Note: the PDK is modified. The flow below ran on ASAP7 with modified .lib files, in which the cells' delays, pin capacitances and power were randomly rescaled. The results are therefore not those of the original ASAP7. The other PDK files (.lef, .gds, wire RC) are unchanged.

<file path="src/rtl/btn_debounce.sv">
// Push-button conditioner: 2-flop sync, per-channel debounce, press/release/long-press strobes.
// Latency: level and strobes DEBOUNCE_CYCLES+1 edges after a stable raw sample; btn_long LONG_CYCLES after btn_press.
// Backpressure: none; free-running, every output is registered and meaningful on every cycle.
module btn_debounce #(
  parameter int N_BTN           = 2,
  parameter int DEBOUNCE_CYCLES = 240000,
  parameter int LONG_CYCLES     = 24000000,
  parameter int ACTIVE_LOW      = 1
) (
  input  logic             clk,
  input  logic             rst_n,
  input  logic [N_BTN-1:0] btn_raw,
  output logic [N_BTN-1:0] btn_level,
  output logic [N_BTN-1:0] btn_press,
  output logic [N_BTN-1:0] btn_release,
  output logic [N_BTN-1:0] btn_long,
  output logic [N_BTN-1:0] btn_long_held
);

  localparam int DW = $clog2(DEBOUNCE_CYCLES);
  localparam int LW = $clog2(LONG_CYCLES);
  localparam logic [DW-1:0] DB_MAX   = DW'(DEBOUNCE_CYCLES - 1);
  localparam logic [LW-1:0] HOLD_MAX = LW'(LONG_CYCLES - 1);
  // Raw pin value meaning "released"; XOR with it turns the pin into pressed=1.
  localparam logic POL = (ACTIVE_LOW != 0);

  typedef enum logic [1:0] {
    REL   = 2'd0,
    PRESS = 2'd1,
    LONG  = 2'd2
  } state_t;

  for (genvar i = 0; i < N_BTN; i++) begin : g_ch
    logic [1:0]    sync_q;
    logic          pressed;
    logic [DW-1:0] db_cnt_q;
    logic          level_q;
    logic          press_q;
    logic          release_q;
    logic          acc_press;
    logic          acc_release;
    state_t        state_q;
    state_t        state_d;
    logic [LW-1:0] hold_q;
    logic [LW-1:0] hold_d;
    logic          long_q;
    logic          long_d;
    logic          held_q;
    logic          held_d;

    // Two-flop synchroniser; starts at the released pin value so a button
    // held through reset is still seen as a fresh press.
    always_ff @(posedge clk or negedge rst_n) begin
      if (!rst_n) begin
        sync_q <= {2{POL}};
      end else begin
        sync_q <= {sync_q[0], btn_raw[i]};
      end
    end

    assign pressed     = sync_q[1] ^ POL;
    // A level change is accepted on the edge where the disagreement has
    // already lasted DEBOUNCE_CYCLES-1 edges and is still present.
    assign acc_press   = pressed & ~level_q & (db_cnt_q == DB_MAX);
    assign acc_release = ~pressed & level_q & (db_cnt_q == DB_MAX);

    // Debounce counter: counts consecutive disagreeing edges, any agreement restarts it.
    always_ff @(posedge clk or negedge rst_n) begin
      if (!rst_n) begin
        db_cnt_q  <= '0;
        level_q   <= 1'b0;
        press_q   <= 1'b0;
        release_q <= 1'b0;
      end else begin
        press_q   <= acc_press;
        release_q <= acc_release;
        if (pressed == level_q) begin
          db_cnt_q <= '0;
        end else if (db_cnt_q == DB_MAX) begin
          level_q  <= pressed;
          db_cnt_q <= '0;
        end else begin
          db_cnt_q <= db_cnt_q + DW'(1);
        end
      end
    end

    // Press-tracking state, hold counter and long-press flags.
    always_ff @(posedge clk or negedge rst_n) begin
      if (!rst_n) begin
        state_q <= REL;
        hold_q  <= '0;
        long_q  <= 1'b0;
        held_q  <= 1'b0;
      end else begin
        state_q <= state_d;
        hold_q  <= hold_d;
        long_q  <= long_d;
        held_q  <= held_d;
      end
    end

    // Next state: a release always wins over reaching the long threshold,
    // so btn_long and btn_release can never coincide.
    always_comb begin
      state_d = state_q;
      hold_d  = hold_q;
      long_d  = 1'b0;
      held_d  = held_q;
      case (state_q)
        REL: begin
          if (acc_press) begin
            state_d = PRESS;
            hold_d  = '0;
          end
        end
        PRESS: begin
          if (acc_release) begin
            state_d = REL;
          end else if (hold_q == HOLD_MAX) begin
            state_d = LONG;
            long_d  = 1'b1;
            held_d  = 1'b1;
          end else begin
            hold_d = hold_q + LW'(1);
          end
        end
        LONG: begin
          if (acc_release) begin
            state_d = REL;
            held_d  = 1'b0;
          end
        end
        default: begin
          state_d = REL;
          held_d  = 1'b0;
        end
      endcase
    end

    assign btn_level[i]     = level_q;
    assign btn_press[i]     = press_q;
    assign btn_release[i]   = release_q;
    assign btn_long[i]      = long_q;
    assign btn_long_held[i] = held_q;
  end

endmodule

</file>
<file path="config.mk">
export PLATFORM = asap7
export DESIGN_NAME = btn_debounce
export DESIGN_NICKNAME = d
export VERILOG_FILES = /design/src/rtl/btn_debounce.sv
export SDC_FILE = /design/constraint.sdc
export NUM_CORES = 1
export LEC_CHECK = 0
export ABC_AREA = 1
export BUFFER_PORTS_ARGS = -buffer_cell BUFx2_ASAP7_75t_R
export CAP_MARGIN = 20
export CORE_ASPECT_RATIO = 2
export CORE_MARGIN = 0.5
export CORE_UTILIZATION = 27
export CORNER = TC
export CTS_BUF_LIST = BUFx4_ASAP7_75t_R
export CTS_CLUSTER_DIAMETER = 8
export CTS_CLUSTER_SIZE = 16
export DETAILED_ROUTE_END_ITERATION = 10
export PLACE_DENSITY = 0.46
export SYNTH_ARGS = -nofsm -noshare
export SYNTH_HDL_FRONTEND = slang
export SYNTH_SLANG_ARGS = --single-unit
export TC_NLDM_LIB_FILES = /design/modified/asap7sc7p5t_AO_RVT_TT_nldm_211120.lib /design/modified/asap7sc7p5t_INVBUF_RVT_TT_nldm_220122.lib /design/modified/asap7sc7p5t_OA_RVT_TT_nldm_211120.lib /design/modified/asap7sc7p5t_SIMPLE_RVT_TT_nldm_211120.lib /design/modified/asap7sc7p5t_SEQ_RVT_TT_nldm_220123.lib
</file>
<file path="constraint.sdc">
# times in ps, capacitances in fF
create_clock -name clk -period 530 [get_ports clk]
set_input_delay 106 -clock clk [delete_from_list [all_inputs] [get_ports clk]]
set_output_delay 106 -clock clk [all_outputs]
set_load 10 [all_outputs]
</file>
<file path="asap7_excerpts/config.mk">
# Excerpt of asap7/config.mk
# A value set with ?= is a default, which the design's own settings replace.
export DONT_USE_CELLS          = *x1p*_ASAP7* *xp*_ASAP7*
export DONT_USE_CELLS          += SDF* ICG*
export PLACE_DENSITY ?= 0.60
export MIN_ROUTING_LAYER       ?= M2
export MIN_CLK_ROUTING_LAYER   ?= M4
export MAX_ROUTING_LAYER       ?= M7
</file>
<file path="asap7_excerpts/tech.lef">
# Excerpt of asap7/lef/asap7_tech_1x_201209.lef
LAYER M2
  TYPE ROUTING ;
  DIRECTION HORIZONTAL ;
  WIDTH 0.018 ;
  PITCH 0.045 0.036 ;
END M2
LAYER M3
  TYPE ROUTING ;
  DIRECTION VERTICAL ;
  PITCH 0.036 ;
  WIDTH 0.018 ;
END M3
LAYER M4
  TYPE ROUTING ;
  DIRECTION HORIZONTAL ;
  PITCH 0.048 ;
  WIDTH 0.024 ;
END M4
LAYER M5
  TYPE ROUTING ;
  DIRECTION VERTICAL ;
  PITCH 0.048 ;
  WIDTH 0.024 ;
END M5
LAYER M6
  TYPE ROUTING ;
  DIRECTION HORIZONTAL ;
  PITCH 0.064 ;
  WIDTH 0.032 ;
END M6
LAYER M7
  TYPE ROUTING ;
  DIRECTION VERTICAL ;
  PITCH 0.064 ;
  WIDTH 0.032 ;
  TYPE ROUTING ;
  DIRECTION VERTICAL ;
END M7
# Excerpt of asap7/lef/asap7sc7p5t_28_R_1x_220121a.lef
SITE asap7sc7p5t
  CLASS CORE ;
  SIZE 0.054 BY 0.270 ;
END asap7sc7p5t
</file>
<file path="asap7_excerpts/setRC.tcl">
# Excerpt of asap7/setRC.tcl
# Resistance in kohm and capacitance in fF, per um of wire. Final timing uses extracted values instead.
set_layer_rc -layer M2 -resistance 4.62311E-02 -capacitance 1.84542E-01
set_layer_rc -layer M3 -resistance 3.63251E-02 -capacitance 1.53955E-01
set_layer_rc -layer M4 -resistance 2.03083E-02 -capacitance 1.89434E-01
set_layer_rc -layer M5 -resistance 1.93005E-02 -capacitance 1.71593E-01
set_layer_rc -layer M6 -resistance 1.18619E-02 -capacitance 1.76146E-01
set_layer_rc -layer M7 -resistance 1.25311E-02 -capacitance 1.47030E-01
set_wire_rc -signal -resistance 3.23151E-02 -capacitance 1.73323E-01
set_wire_rc -clock -resistance 5.13971E-02 -capacitance 1.44549E-01
</file>
<file path="asap7_excerpts/modified/cells.lib">
/* Modified .lib (not the original ASAP7 values) */
/* An excerpt, not the whole library; the values are the modified ones that the flow read. Cells:
   for some kinds of gate, the type with the most total area after synthesis (run 1). It also covers
   part of the worst setup path after layout (run 1). Delay tables are given for some arcs of that
   path, cut to the rows and columns near its slews and loads. The other tables are samples, cut to
   their first index points. All files have the units and conditions of the first. Other cells,
   attributes and tables are omitted. */
/* /design/modified/asap7sc7p5t_AO_RVT_TT_nldm_211120.lib (modified) */
library (asap7sc7p5t_AO_RVT_TT_nldm_211120) {
  delay_model : table_lookup;
  capacitive_load_unit (1,ff);
  leakage_power_unit : "1pW";
  time_unit : "1ps";
  voltage_unit : "1V";
  nom_voltage : 0.7;
  lu_table_template (delay_template_7x7_x1) {
    variable_1 : input_net_transition;
    variable_2 : total_output_net_capacitance;
  }
  cell (AOI21x1_ASAP7_75t_R) {
    area : 0.11664;
    leakage_power () {
      value : 73.6362;
    }
    pin (Y) {
      direction : output;
      function : "(!A1 * !B) + (!A2 * !B)";
      timing () {
        related_pin : "A1";
        timing_sense : negative_unate;
        timing_type : combinational;
        cell_fall (delay_template_7x7_x1) {
          index_1 ("5, 10, 20");
          index_2 ("1.44, 2.88, 5.76, 11.52");
          values ( \
            "9.41988, 13.2803, 20.9342, 36.1193", \
            "10.8617, 14.7475, 22.3977, 37.5804", \
            "13.835, 17.8752, 25.4501, 40.6581" \
          );
        }
      }
    }
    pin (A1) {
      direction : input;
      capacitance : 1.33502;
      rise_capacitance : 1.3186;
      fall_capacitance : 1.33502;
    }
    pin (A2) {
      direction : input;
      capacitance : 1.15595;
      rise_capacitance : 1.15595;
      fall_capacitance : 1.15496;
    }
    pin (B) {
      direction : input;
      capacitance : 1.36124;
      rise_capacitance : 1.36124;
      fall_capacitance : 1.35888;
    }
  }
}
/* /design/modified/asap7sc7p5t_INVBUF_RVT_TT_nldm_220122.lib (modified) */
library (asap7sc7p5t_INVBUF_RVT_TT_nldm_211120) {
  lu_table_template (delay_template_7x7_x1) {
    variable_1 : input_net_transition;
    variable_2 : total_output_net_capacitance;
  }
  cell (BUFx2_ASAP7_75t_R) {
    area : 0.0729;
    leakage_power () {
      value : 111.869;
    }
    pin (Y) {
      direction : output;
      function : "A";
      timing () {
        related_pin : "A";
        timing_sense : positive_unate;
        timing_type : combinational;
        cell_rise (delay_template_7x7_x1) {
          index_1 ("5, 10");
          index_2 ("1.44, 2.88, 5.76");
          values ( \
            "18.3388, 21.9293, 28.3994", \
            "20.2639, 23.7789, 30.3676" \
          );
        }
      }
    }
    pin (A) {
      direction : input;
      capacitance : 0.614421;
      rise_capacitance : 0.614421;
      fall_capacitance : 0.614364;
    }
  }
  cell (INVx1_ASAP7_75t_R) {
    area : 0.04374;
    leakage_power () {
      value : 36.8343;
    }
    pin (Y) {
      direction : output;
      function : "!A";
      timing () {
        related_pin : "A";
        timing_sense : negative_unate;
        timing_type : combinational;
        cell_rise (delay_template_7x7_x1) {
          index_1 ("5, 10");
          index_2 ("0.72, 1.44, 2.88");
          values ( \
            "7.04529, 10.0381, 15.887", \
            "8.87335, 11.8482, 17.6592" \
          );
        }
      }
    }
    pin (A) {
      direction : input;
      capacitance : 0.712917;
      rise_capacitance : 0.712917;
      fall_capacitance : 0.712594;
    }
  }
}
/* /design/modified/asap7sc7p5t_OA_RVT_TT_nldm_211120.lib (modified) */
library (asap7sc7p5t_OA_RVT_TT_nldm_211120) {
  lu_table_template (delay_template_7x7_x1) {
    variable_1 : input_net_transition;
    variable_2 : total_output_net_capacitance;
  }
  power_lut_template (power_template_7x7_x1) {
    variable_1 : input_transition_time;
    variable_2 : total_output_net_capacitance;
  }
  cell (OAI21x1_ASAP7_75t_R) {
    area : 0.11664;
    leakage_power () {
      value : 165.3;
    }
    pin (Y) {
      direction : output;
      function : "(!A1 * !A2) + (!B)";
      timing () {
        related_pin : "A2";
        timing_sense : negative_unate;
        timing_type : combinational;
        cell_rise (delay_template_7x7_x1) {
          index_1 ("80, 160");
          index_2 ("0.72, 1.44");
          values ( \
            "23.1345, 27.6238", \
            "30.2966, 36.4447" \
          );
        }
      }
      internal_power () {
        related_pin : "B";
        when : "(!A1 * A2)";
        rise_power (power_template_7x7_x1) {
          index_1 ("5, 10");
          index_2 ("0.72, 1.44, 2.88");
          values ( \
            "0.601828, 0.608292, 0.618679", \
            "0.584298, 0.596005, 0.60026" \
          );
        }
      }
    }
    pin (A1) {
      direction : input;
      capacitance : 1.17914;
      rise_capacitance : 1.17914;
      fall_capacitance : 1.16287;
    }
    pin (A2) {
      direction : input;
      capacitance : 1.00965;
      rise_capacitance : 1.00965;
      fall_capacitance : 1.00957;
    }
    pin (B) {
      direction : input;
      capacitance : 1.32573;
      rise_capacitance : 1.32346;
      fall_capacitance : 1.32573;
    }
  }
}
/* /design/modified/asap7sc7p5t_SIMPLE_RVT_TT_nldm_211120.lib (modified) */
library (asap7sc7p5t_SIMPLE_RVT_TT_nldm_211120) {
  lu_table_template (delay_template_7x7_x1) {
    variable_1 : input_net_transition;
    variable_2 : total_output_net_capacitance;
  }
  power_lut_template (power_template_7x7_x1) {
    variable_1 : input_transition_time;
    variable_2 : total_output_net_capacitance;
  }
  cell (AND2x4_ASAP7_75t_R) {
    area : 0.1458;
    pin (Y) {
      direction : output;
      function : "(A * B)";
      timing () {
        related_pin : "B";
        timing_sense : positive_unate;
        timing_type : combinational;
        cell_rise (delay_template_7x7_x1) {
          index_1 ("10, 20, 40");
          index_2 ("2.88, 5.76");
          values ( \
            "18.5646, 21.8584", \
            "21.5069, 24.7923", \
            "26.0108, 29.3785" \
          );
        }
      }
    }
    pin (A) {
      direction : input;
      capacitance : 0.951223;
      rise_capacitance : 0.951223;
      fall_capacitance : 0.93013;
    }
    pin (B) {
      direction : input;
      capacitance : 0.917368;
      rise_capacitance : 0.916469;
      fall_capacitance : 0.917368;
    }
  }
  cell (AND3x1_ASAP7_75t_R) {
    area : 0.08748;
    leakage_power () {
      value : 65.494;
    }
    pin (Y) {
      direction : output;
      function : "(A * B * C)";
      internal_power () {
        related_pin : "C";
        rise_power (power_template_7x7_x1) {
          index_1 ("5, 10");
          index_2 ("0.72, 1.44");
          values ( \
            "0.150955, 0.15754", \
            "0.145991, 0.152274" \
          );
        }
      }
    }
    pin (A) {
      direction : input;
      capacitance : 0.548472;
      rise_capacitance : 0.547865;
      fall_capacitance : 0.548472;
    }
    pin (B) {
      direction : input;
      capacitance : 0.514304;
      rise_capacitance : 0.514304;
      fall_capacitance : 0.503224;
    }
    pin (C) {
      direction : input;
      capacitance : 0.51363;
      rise_capacitance : 0.51363;
      fall_capacitance : 0.501528;
    }
  }
  cell (NAND2x1_ASAP7_75t_R) {
    area : 0.08748;
    leakage_power () {
      value : 101.271;
    }
    pin (Y) {
      direction : output;
      function : "(!A) + (!B)";
      timing () {
        related_pin : "A";
        timing_sense : negative_unate;
        timing_type : combinational;
        cell_rise (delay_template_7x7_x1) {
          index_1 ("5, 10");
          index_2 ("0.72, 1.44");
          values ( \
            "14.2166, 18.2776", \
            "16.5667, 20.761" \
          );
        }
      }
    }
    pin (A) {
      direction : input;
      capacitance : 1.01989;
      rise_capacitance : 1.01989;
      fall_capacitance : 0.98259;
    }
    pin (B) {
      direction : input;
      capacitance : 1.02004;
      rise_capacitance : 1.01851;
      fall_capacitance : 1.02004;
    }
  }
  cell (NOR2x1_ASAP7_75t_R) {
    area : 0.08748;
    leakage_power () {
      value : 65.6502;
    }
    pin (Y) {
      direction : output;
      function : "(!A * !B)";
    }
    pin (A) {
      direction : input;
      capacitance : 0.881197;
      rise_capacitance : 0.848094;
      fall_capacitance : 0.881197;
    }
    pin (B) {
      direction : input;
      capacitance : 0.895118;
      rise_capacitance : 0.895118;
      fall_capacitance : 0.892945;
    }
  }
  cell (NOR2x2_ASAP7_75t_R) {
    area : 0.1458;
    pin (Y) {
      direction : output;
      function : "(!A * !B)";
      timing () {
        related_pin : "A";
        timing_sense : negative_unate;
        timing_type : combinational;
        cell_rise (delay_template_7x7_x1) {
          index_1 ("80, 160");
          index_2 ("2.88, 5.76");
          values ( \
            "31.9062, 42.4751", \
            "39.9142, 54.147" \
          );
        }
      }
    }
    pin (A) {
      direction : input;
      capacitance : 1.6991;
      rise_capacitance : 1.63912;
      fall_capacitance : 1.6991;
    }
    pin (B) {
      direction : input;
      capacitance : 1.80473;
      rise_capacitance : 1.80473;
      fall_capacitance : 1.7983;
    }
  }
  cell (OR3x1_ASAP7_75t_R) {
    area : 0.08748;
    leakage_power () {
      value : 70.1384;
    }
    pin (Y) {
      direction : output;
      function : "(A) + (B) + (C)";
      timing () {
        related_pin : "A";
        timing_sense : positive_unate;
        timing_type : combinational;
        cell_rise (delay_template_7x7_x1) {
          index_1 ("5, 10");
          index_2 ("0.72, 1.44, 2.88");
          values ( \
            "17.9613, 22.0927, 29.9439", \
            "20.2235, 24.3471, 32.2107" \
          );
        }
      }
    }
    pin (A) {
      direction : input;
      capacitance : 0.68615;
      rise_capacitance : 0.68615;
      fall_capacitance : 0.683718;
    }
    pin (B) {
      direction : input;
      capacitance : 0.641552;
      rise_capacitance : 0.628422;
      fall_capacitance : 0.641552;
    }
    pin (C) {
      direction : input;
      capacitance : 0.641884;
      rise_capacitance : 0.627529;
      fall_capacitance : 0.641884;
    }
  }
  cell (TIEHIx1_ASAP7_75t_R) {
    area : 0.04374;
    leakage_power () {
      value : 0.543636;
    }
    pin (H) {
      direction : output;
      function : "1";
    }
  }
  cell (XOR2x2_ASAP7_75t_R) {
    area : 0.16038;
    leakage_power () {
      value : 275.189;
    }
    pin (Y) {
      direction : output;
      function : "(A * !B) + (!A * B)";
      timing () {
        related_pin : "A";
        timing_sense : positive_unate;
        timing_type : combinational;
        when : "!B";
        cell_rise (delay_template_7x7_x1) {
          index_1 ("5, 10");
          index_2 ("1.44, 2.88");
          values ( \
            "37.6276, 44.0091", \
            "39.5981, 45.9752" \
          );
        }
      }
    }
    pin (A) {
      direction : input;
      capacitance : 0.948462;
      rise_capacitance : 0.864321;
      fall_capacitance : 0.948462;
    }
    pin (B) {
      direction : input;
      capacitance : 1.00119;
      rise_capacitance : 1.00119;
      fall_capacitance : 0.993267;
    }
  }
}
/* /design/modified/asap7sc7p5t_SEQ_RVT_TT_nldm_220123.lib (modified) */
library (asap7sc7p5t_SEQ_RVT_TT_nldm_220123) {
  lu_table_template (delay_template_7x7) {
    variable_1 : input_net_transition;
    variable_2 : total_output_net_capacitance;
  }
  power_lut_template (passive_power_template_7x1) {
    variable_1 : input_transition_time;
  }
  cell (DFFASRHQNx1_ASAP7_75t_R) {
    area : 0.37908;
    leakage_power () {
      value : 199.103;
    }
    pin (QN) {
      direction : output;
      function : "IQN";
      timing () {
        related_pin : "CLK";
        timing_sense : non_unate;
        timing_type : rising_edge;
        cell_fall (delay_template_7x7) {
          index_1 ("10, 20, 40");
          index_2 ("2.88, 5.76, 11.52");
          values ( \
            "108.934, 130.152, 164.311", \
            "114.244, 135.466, 169.627", \
            "123.199, 144.427, 178.613" \
          );
        }
      }
    }
    pin (CLK) {
      direction : input;
      capacitance : 0.45827;
      rise_capacitance : 0.45827;
      fall_capacitance : 0.456485;
      internal_power () {
        when : "(!D * !RESETN * !SETN * !QN)";
        rise_power (passive_power_template_7x1) {
          index_1 ("5, 10, 20");
          values ( \
            "0.483295, 0.478035, 0.469203" \
          );
        }
      }
    }
    pin (D) {
      direction : input;
      capacitance : 0.556062;
      rise_capacitance : 0.556062;
      fall_capacitance : 0.553167;
    }
    pin (RESETN) {
      direction : input;
      capacitance : 0.732392;
      rise_capacitance : 0.732392;
      fall_capacitance : 0.729951;
    }
    pin (SETN) {
      direction : input;
      capacitance : 1.06866;
      rise_capacitance : 1.06647;
      fall_capacitance : 1.06866;
    }
    ff (IQN,IQNN) {
      clear : "!SETN";
      clocked_on : "CLK";
      next_state : "!D";
      preset : "!RESETN";
    }
  }
}
</file>
Results with the modified .lib:
; ---- Word-level counts from Yosys, hierarchy flattened
; Cells that the tools add are included.
[classes]
n_addsub = 4
eq_ne = 22
muxes = 36
n_bitwise = 16
n_reduce_logical = 12
[ops]
columns = op, n
row1 = $mux W25, 6
row2 = $pmux W25 S2, 2
row3 = $mux W18, 4
row4 = $add A25 B1 Y25 const B, 2
row5 = $eq A25 B25 Y1 const B, 2
row6 = $add A18 B1 Y18 const B, 2
row7 = $eq A18 B18 Y1 const B, 2
row8 = $ne A2 B2 Y1 const B, 10
row9 = $mux W2, 8
row10 = $reduce_and A4 Y1, 4
row11 = $mux W1, 12
row12 = $pmux W2 S3, 2
row13 = $and A1 B1 Y1, 8
row14 = $not A1 Y1, 8
row15 = $ne A3 B3 Y1 const B, 2
row16 = $pmux W1 S3, 2
row17 = $reduce_and A3 Y1, 2
row18 = $eq A2 B1 Y1 const B, 2
row19 = $eq A2 B2 Y1 const B, 2
row20 = $logic_not A2 Y1, 2
row21 = $reduce_and A2 Y1, 2
row22 = $reduce_bool A2 Y1, 2
row23 = $eq A1 B1 Y1, 2
[word_totals]
register_bits = 104
output_inout_bits = 10

; ---- Logic depth before layout (Yosys ltp)
; Gate-level depths: netlist (run 1).
[logic_depth]
word_depth = 5
mapped_depth = 10
mapped_depth_nobuf = 9

; ---- Worst setup path before layout (run 1)
; No wires, ideal clock.
[synth_path]
path_kind = reg2reg
start = register g_ch[1].hold_q[1]
end = register g_ch[1].hold_q[7]
t_arrival_ps = 355.1
slack_ps = 131.8
stages_incl_launch_ff = 10
n_path_buf = 1
period_less_slack_ps = 398.2
path_cell_list = DFFASRHQNx1 > NOR2x2 > AND2x4 > AND2x4 > AND2x4 > AOI21x1 > AOI21x1 > NOR2x2 > BUFx6f > OAI21x1
[synth_via]
elab_chain_len = 4
word_cells_on_any_way = 7
classes_between = add/sub: 1 / eq/ne: 2 / mux: 3 / reduce/logical: 1
[synth_rtl]
columns = item, line_no
row1 = from (decl), 44  ; logic [LW-1:0] hold_q;
row2 = from (signal assigned), 97  ; hold_q <= hold_d;
row3 = $add A25 B1 Y25, 125  ; hold_d = hold_q + LW'(1);
row4 = $mux W25, 120  ; end else if (hold_q == HOLD_MAX) begin
row5 = $mux W25, 118  ; if (acc_release) begin
row6 = $pmux W25 S2, 110  ; case (state_q)
; Several ways; a longest one is shown, not always the timed one. The select of a mux whose other input is x is not followed.
; A chain may end at the register's enable or synchronous reset.

; ---- Final worst setup path (run 1)
[layout_path]
start = register g_ch[1].hold_q[1]
end = register g_ch[1].hold_q[20]
; The elaborated chain is that of the path after synthesis.

; ---- Use of the excerpt's cells after synthesis (run 1)
[synth_cells_by_type]
columns = lib_cell, n, area_um2
row1 = DFFASRHQNx1, 104, 39.424
row2 = OAI21x1, 107, 12.480
row3 = AND3x1, 125, 10.935
row4 = NOR2x1, 83, 7.261
row5 = INVx1, 112, 4.899
row6 = AOI21x1, 33, 3.849
row7 = NAND2x1, 24, 2.100
row8 = BUFx2, 17, 1.239
row9 = AND2x4, 4, 0.583
row10 = NOR2x2, 4, 0.583
row11 = OR3x1, 2, 0.175
row12 = XOR2x2, 1, 0.160
row13 = TIEHIx1, 1, 0.044
row14 = types not in the excerpt (11), 172, 16.811
row15 = total, 789, 100.544

; ---- Cell delays on the worst setup path of the routed design (run 1)
; Loads are pin plus wire capacitance. Wire resistance can move a delay away from a plain table lookup.
[layout_launch]
path_kind = reg2reg
launch_clock_arrival_ps = 77.5
[layout_arcs]
columns = lib_cell, pins, edge_in_out, input_wire_delay_ps, input_slew_ps, fanout, load_cap_fF, arc_delay_ps
row1 = DFFASRHQNx1, CLK->QN, rise->fall, 0.0, 34.5, 4, 4.91, 135.4
row2 = NOR2x2, A->Y, fall->rise, 0.4, 85.0, 6, 4.49, 38.3
row3 = AND2x4, A->Y, rise->rise, 0.3, 49.0, 5, 3.64, 26.1
row4 = AND2x4, A->Y, rise->rise, 0.3, 13.2, 10, 8.00, 24.4
row5 = AND2x4, B->Y, rise->rise, 0.4, 21.8, 1, 1.39, 20.2
row6 = AOI21x1, A1->Y, rise->fall, 0.1, 7.8, 4, 4.39, 17.9
row7 = AOI21x1, B->Y, fall->rise, 0.4, 30.8, 7, 8.95, 46.7
row8 = NOR2x2, B->Y, rise->fall, 0.8, 81.4, 20, 24.26, 86.7
row9 = OAI21x1, A2->Y, fall->rise, 8.7, 127.2, 1, 0.64, 26.7
[layout_capture]
t_arrival_ps = 511.4
required_time_ps = 580.0
slack_ps = 68.5

Results with the modified .lib:
==> reports/metrics.yaml, run 1 <==
cts:
  cts_tree: "done"
  hold_buffers: 0
  root_buffer: "BUFx4"
  postCtsSetupBuffers: 0
  numCtsBuffers: 9
  ctsLongestPathBuffers: 2
  htreeDepth: 3
  clkLatencyLatePin_ps: 80
  cts_sinks: 104
  cts_resized: 0
  clk_pin_slew_ps: 38
timing:
  final_hold_viol_count: 0
  report.final.slew_viol_count: 0
  post-route-period-util_pct: 87.1
  finClkSkew_ps: 7.06
  setup_ws_ps: 68.5
  fmax_mhz: 2170
  finalSetupTns_ps: 0
  max_slew.worst_pin.slew_ps: 151
  relSlewSlack_pct: 52.9
  setup_viol: 0
  rsz0062_at_grt: "no"
  finalCriticalPeriod_ps: 461
worst_setup_path:
  timing.rr.start: "g_ch[1].hold_q[1]$_DFFE_PN0P_"
  crit_required_ps: 580
  cp_slowest_cell: "DFFASRHQNx1"
  cp.arrival_ps: 511
  path_cells: "NOR2x2 > AND2x4 > AND2x4 > AND2x4 > AOI21x1 > AOI21x1 > NOR2x2 > OAI21x1"
  crit_path_max_fanout: 20
  cpMostUsedCell: "AND2x4"
  reg2reg_slack_ps: 69
  cp-start-kind: "register"
  critical_path_class: "reg -> reg"
  crit_path_end_kind: "register"
  slowest_delay_ps: 135
  crit_path_start: "g_ch[1].hold_q[1]$_DFFE_PN0P_"
grt:
  track_usage_pct: 6.86
  overflow: 0
  grt_start_max_net_pins: 44
  grt_pass1_vias: 6679
  grt_pass1_wl_um: 3500
power:
  power.density_mw_per_mm2: 3530
  p_sw_mw: 0.106
  leakage_nw: 65.6
  pwr-share-comb_pct: 4.4
  ir_worst_vdd_mv: 1.30
  finalPower_mw: 0.395
  clock_power_share_pct: 36.3
  seqPwrFrac_pct: 59.3
  p_int_mw: 0.290
  switching_share_pct: 26.7
yosys:
  synth_top_cell_area_share_pct: 39.2
  ys.flop_type: "DFFASRHQNx1"
  synth_seq_cells: 104
  synth.top_cells.by_area: "DFFASRHQNx1 (39%), OAI21x1 (12%), AND3x1 (11%)"
  synth_area_sq_um: 101
  syn_avg_cell_area_sq_um: 0.127
  yosysWarnings: 1
  synth_async_sr_flop_share_pct: 100
  synth_top_area_cell: "DFFASRHQNx1"
  ys_seq_area_share_pct: 39.2
  synthCells: 789
  yosys.cell_types.count: 24
detailed_routing:
  firstDrtPassIters: 3
  vias_per_cell: 6.20
  wl_um: 2220
  remaining_drc_errors: 0
  final_antenna_net_count: 0
  wl_per_cell_um: 2.01
  drt_iter0_drc: 111
  num_vias: 6844
finish:
  syn2layout_area_growth_pct: 11.3
  insertedDiodeCount: 0
  final_util_pct: 30.6
  drive_gt1_share_pct: 15.6
  nets: 903
placement:
  port_buffers: 13
  post-place-ws_ps: 76.3
  dp_hpwl_um: 1710
  place_congestion: 0.532
floorplanning:
  dieArea_sq_um: 414
  rows: 100
  start_util_pct: 27.5
  io_pins: 14
  core_area_sq_um: 366
  dieWidth_um: 14.6
  die_h_um: 28.3
hold_path:
  hold_path.class: "in -> async"
flow_run:
  maxCapViolations: 0
status:
  status: "complete, no violations"
flip-flops by register name, summed over array words and instances, names as in the netlist:
signal / flops
g_ch.long_q: 2
g_ch.press_q: 2
g_ch.sync_q: 4
g_ch.hold_q: 50
g_ch.held_q: 2
g_ch.state_q: 4
g_ch.level_q: 2
g_ch.db_cnt_q: 36
g_ch.release_q: 2
cell usage in the layout, fill, tap and decap left out, drive strengths merged:
| cell type | n |
|---|---|
| INV | 120 |
| AND4 | 23 |
| NOR3 | 2 |
| XOR2 | 1 |
| AOI21 | 33 |
| OAI21 | 107 |
| AND3 | 125 |
| AND2 | 67 |
| BUF | 35 |
| AO31 | 3 |
| CKINVDC | 1 |
| DFFASRHQN | 104 |
| AND5 | 3 |
| OR3 | 2 |
| OA21 | 22 |
| TIEHI | 104 |
| AO21 | 41 |
| NAND2 | 24 |
| NOR2 | 87 |
cell usage after synthesis, drive strengths merged (22+ instances only):
cell type and count:
NOR2 87, AOI21 33, AO21 41, INV 114, NAND2 24, BUF 30, DFFASRHQN 104, AND4 23
OA21 22, OAI21 107, AND2 67, AND3 125
layout make-up:
cell class | instances | area (sq um)
Timing Repair Buffer | 26 | 2.14
Inverter | 114 | 5.02
Fill cell | 1828 | 254
Multi-Input combinational cell | 540 | 53.2
Tie cell | 104 | 4.55
Clock buffer | 9 | 0.919
Clock inverter | 7 | 0.875
Tap cell | 200 | 5.83
Sequential cell | 104 | 39.4
stage by stage:
stage          hold WS [ps]  area [sq um]  instances
2_1_floorplan          63.9           105        892
3_3_place_gp           72.5           110       1087
3_5_place_dp           72.7           110       1087
4_1_cts                5.22           112       1103
5_1_grt                2.18           112       1104
6_report               8.58           112       1104
path summary, 6_finish.rpt:
check,endpoint,cells past startpoint
max,g_ch[1].hold_q[20]$_DFFE_PN0P_,8
min,g_ch[1].db_cnt_q[15]$_DFF_PN0_,1
max reg2reg,g_ch[1].hold_q[20]$_DFFE_PN0P_,8
min reg2reg,g_ch[1].sync_q[1]$_DFF_PN1_,1
max in group asynchronous,g_ch[1].hold_q[16]$_DFFE_PN0P_,2
min in group clk,g_ch[0].sync_q[0]$_DFF_PN1_,1
logic make-up (layout without fill, tap and decap cells):
logic type | after synthesis | count (layout) | share of synthesized area (%)
AOI/OAI and AO/OA | 206 | 206 | 22.7
and+or+nand+nor | 333 | 333 | 30.0
xor gates and xnor gates | 1 | 1 | 0.160
buffers and inverters | 144 | 156 | 7.85
DFF | 104 | 104 | 39.2
other | 1 | 104 | 0.0435
critical path, delay by kind of cell, from the launching register on:
kind / cells / cell delay (ps)
AO/OA/AOI/OAI: 3 / 91
AND/OR/NAND/NOR: 5 / 196
flip-flops: 1 / 135
power groups by stage:
stage / Clock [mW] / Sequential, mW / Combinational, mW
after floorplan: 0 / 0.243 / 0.0104
after global placement: 0 / 0.243 / 0.0173
after detailed placement: 0 / 0.243 / 0.0174
after CTS: 0.150 / 0.234 / 0.0174
after global routing: 0.156 / 0.234 / 0.0190
final: 0.143 / 0.234 / 0.0175
metal layers:
metal | vias to the layer above | track usage (%) | wire length (um) | part of all wire [%]
M1 | 2734 | - | - | -
M2 | 3990 | 11.7 | 700 | 32
M3 | 100 | 17.9 | 1430 | 64
M4 | 20 | 1.01 | 50 | 2.3
M5 | 0 | 1.80 | 36 | 1.6
M6 | 0 | 0 | 0 | 0
M7 | - | 0 | 0 | 0
No activity file was read; power rests on OpenSTA's default activity.
==> run 2: changes to the inputs <==
- CORE_ASPECT_RATIO: 2 -> default
- CORE_UTILIZATION: 27 -> 54
- PLACE_DENSITY: 0.46 -> 0.75
Results with the modified .lib:
==> reports/metrics.yaml, run 2 (synthesis gave the netlist of run 1 again) <==
status:
  status: "complete, no violations"
power:
  ir_worst_vdd_mv: 1.81
  power.density_mw_per_mm2: 3590
  leakage_nw: 64.3
hold_path:
  hold_path.class: "in -> reg"
  hp-start: "btn_raw[1]"
  holdPathEnd: "g_ch[1].sync_q[0]$_DFF_PN1_"
  hold_path_depth: 1
placement:
  dp_hpwl_um: 1220
  place_congestion: 0.577
  port_buffers: 13
floorplanning:
  die_h_um: 14.6
  rows: 50
  start_util_pct: 54.9
  dieArea_sq_um: 214
  io_pins: 14
  dieWidth_um: 14.6
  core_area_sq_um: 183
cts:
  hold_buffers: 0
  htreeDepth: 3
  cts_resized: 0
  cts_sinks: 104
  clk_pin_slew_ps: 35
  root_buffer: "BUFx4"
  cts_tree: "done"
  clkLatencyLatePin_ps: 75
  ctsLongestPathBuffers: 2
  numCtsBuffers: 9
  postCtsSetupBuffers: 0
worst_setup_path:
  crit_family: "simple AND/OR/NAND/NOR gates"
  slowest_delay_ps: 137
  cp-start-kind: "register"
  rr_worst_depth: 8
  cp_slowest_cell: "DFFASRHQNx1"
  timing.rr.start: "g_ch[1].hold_q[1]$_DFFE_PN0P_"
  reg2reg_slack_ps: 68
  r2r-end: "g_ch[1].hold_q[6]$_DFFE_PN0P_"
  cpMostUsedCell: "AND2x4"
  crit_path_end_kind: "register"
  path_buf_inv: 0
  path_cells: "NOR2x2 > AND2x4 > AND2x4 > AND2x4 > AOI21x1 > AOI21x1 > NOR2x2 > OAI21x1"
  cp.arrival_ps: 507
  critical_path_class: "reg -> reg"
  crit_required_ps: 576
  crit_path_max_fanout: 20
timing:
  relSlewSlack_pct: 33.4
  rsz0062_at_grt: "no"
  finalSetupTns_ps: 0
  post-route-period-util_pct: 87.1
  finClkSkew_ps: 6.76
  setup_viol: 0
  max_slew.worst_pin.slew_ps: 213
  report.final.slew_viol_count: 0
  finalCriticalPeriod_ps: 462
  fmax_mhz: 2170
  final_hold_viol_count: 0
detailed_routing:
  firstDrtPassIters: 4
  vias_per_cell: 6.97
  remaining_drc_errors: 0
  final_antenna_net_count: 0
  num_vias: 6942
  wl_per_cell_um: 1.69
  wl_um: 1690
  drt_iter0_drc: 185
flow_run:
  maxCapViolations: 0
finish:
  insertedDiodeCount: 0
  nets: 895
  reg_top3: "g_ch.hold_q: 50 flops, g_ch.db_cnt_q: 36 flops"
  final_util_pct: 59.1
  largest_register: "g_ch.hold_q"
  drive_gt1_share_pct: 14.7
  mostFrequentLayoutCell: "AND3x1"
  final_cell_mix: "AND3x1 (125), INVx1 (113), OAI21x1 (107)"
  syn2layout_area_growth_pct: 7.47
  largest_register_ffs: 50
grt:
  grt_start_max_net_pins: 63
  overflow: 0
  track_usage_pct: 10.1
  grt_pass1_wl_um: 2870
  grt_pass1_vias: 6356
[run 2: changes by cell type in the layout (fill, tap and decap cells not counted), sizes merged]
cell	change
BUF	-7
CKINVDC	-1
[run 2: where the power goes]
group | switching, mW | total (mW) | internal, mW | leakage (nW)
Combinational | 0.0129 | 0.0168 | 0.00377 | 52.7
Clock | 0.0818 | 0.137 | 0.0552 | 1.37
Sequential | 0.00148 | 0.234 | 0.233 | 10.2
[run 2: cell type report]
type,count,area (sq um)
Clock buffer,10,1.02
Clock inverter,6,0.481
Fill cell,1046,74.9
Inverter,114,5.02
Multi-Input combinational cell,540,53.2
Sequential cell,104,39.4
Tap cell,100,2.92
Tie cell,104,4.55
Timing Repair Buffer,18,1.46
[run 2: through the flow]
step / setup slack [ps] / instance area (sq um) / instances / hold slack, ps / power (mW)
floorplan: 132 / 105 / 892 / 63.9 / 0.254
global placement: 82.6 / 107 / 980 / 72.4 / 0.260
detailed placement: 76.1 / 107 / 980 / 73.1 / 0.260
CTS: 69.3 / 108 / 996 / 12.5 / 0.390
global route: 50.2 / 108 / 996 / 8.75 / 0.397
finish: 68.3 / 108 / 996 / 14.4 / 0.388
[run 2: how the worst max path moves through the flow]
stage                                        startpoint                            end  slack (ps)  cells after the start
after floorplan           g_ch[1].hold_q[1]$_DFFE_PN0P_  g_ch[1].hold_q[7]$_DFFE_PN0P_         132                      9
after global placement    g_ch[1].hold_q[1]$_DFFE_PN0P_  g_ch[1].hold_q[4]$_DFFE_PN0P_          83                      8
after detailed placement  g_ch[1].hold_q[1]$_DFFE_PN0P_  g_ch[1].hold_q[6]$_DFFE_PN0P_          76                      8
after CTS                 g_ch[1].hold_q[1]$_DFFE_PN0P_  g_ch[1].hold_q[6]$_DFFE_PN0P_          69                      8
after global routing      g_ch[1].hold_q[1]$_DFFE_PN0P_  g_ch[1].hold_q[6]$_DFFE_PN0P_          50                      8
final                     g_ch[1].hold_q[1]$_DFFE_PN0P_  g_ch[1].hold_q[6]$_DFFE_PN0P_          68                      8
[run 2: per-layer routing]
| metal | up-vias | routed length (um) | GRT usage, % |
|---|---|---|---|
| M7 | - | 0 | 0 |
| M6 | 0 | 0 | 0 |
| M5 | 0 | 19 | 1.92 |
| M4 | 24 | 119 | 1.88 |
| M3 | 308 | 888 | 21.5 |
| M2 | 3892 | 661 | 23.9 |
| M1 | 2718 | - | - |
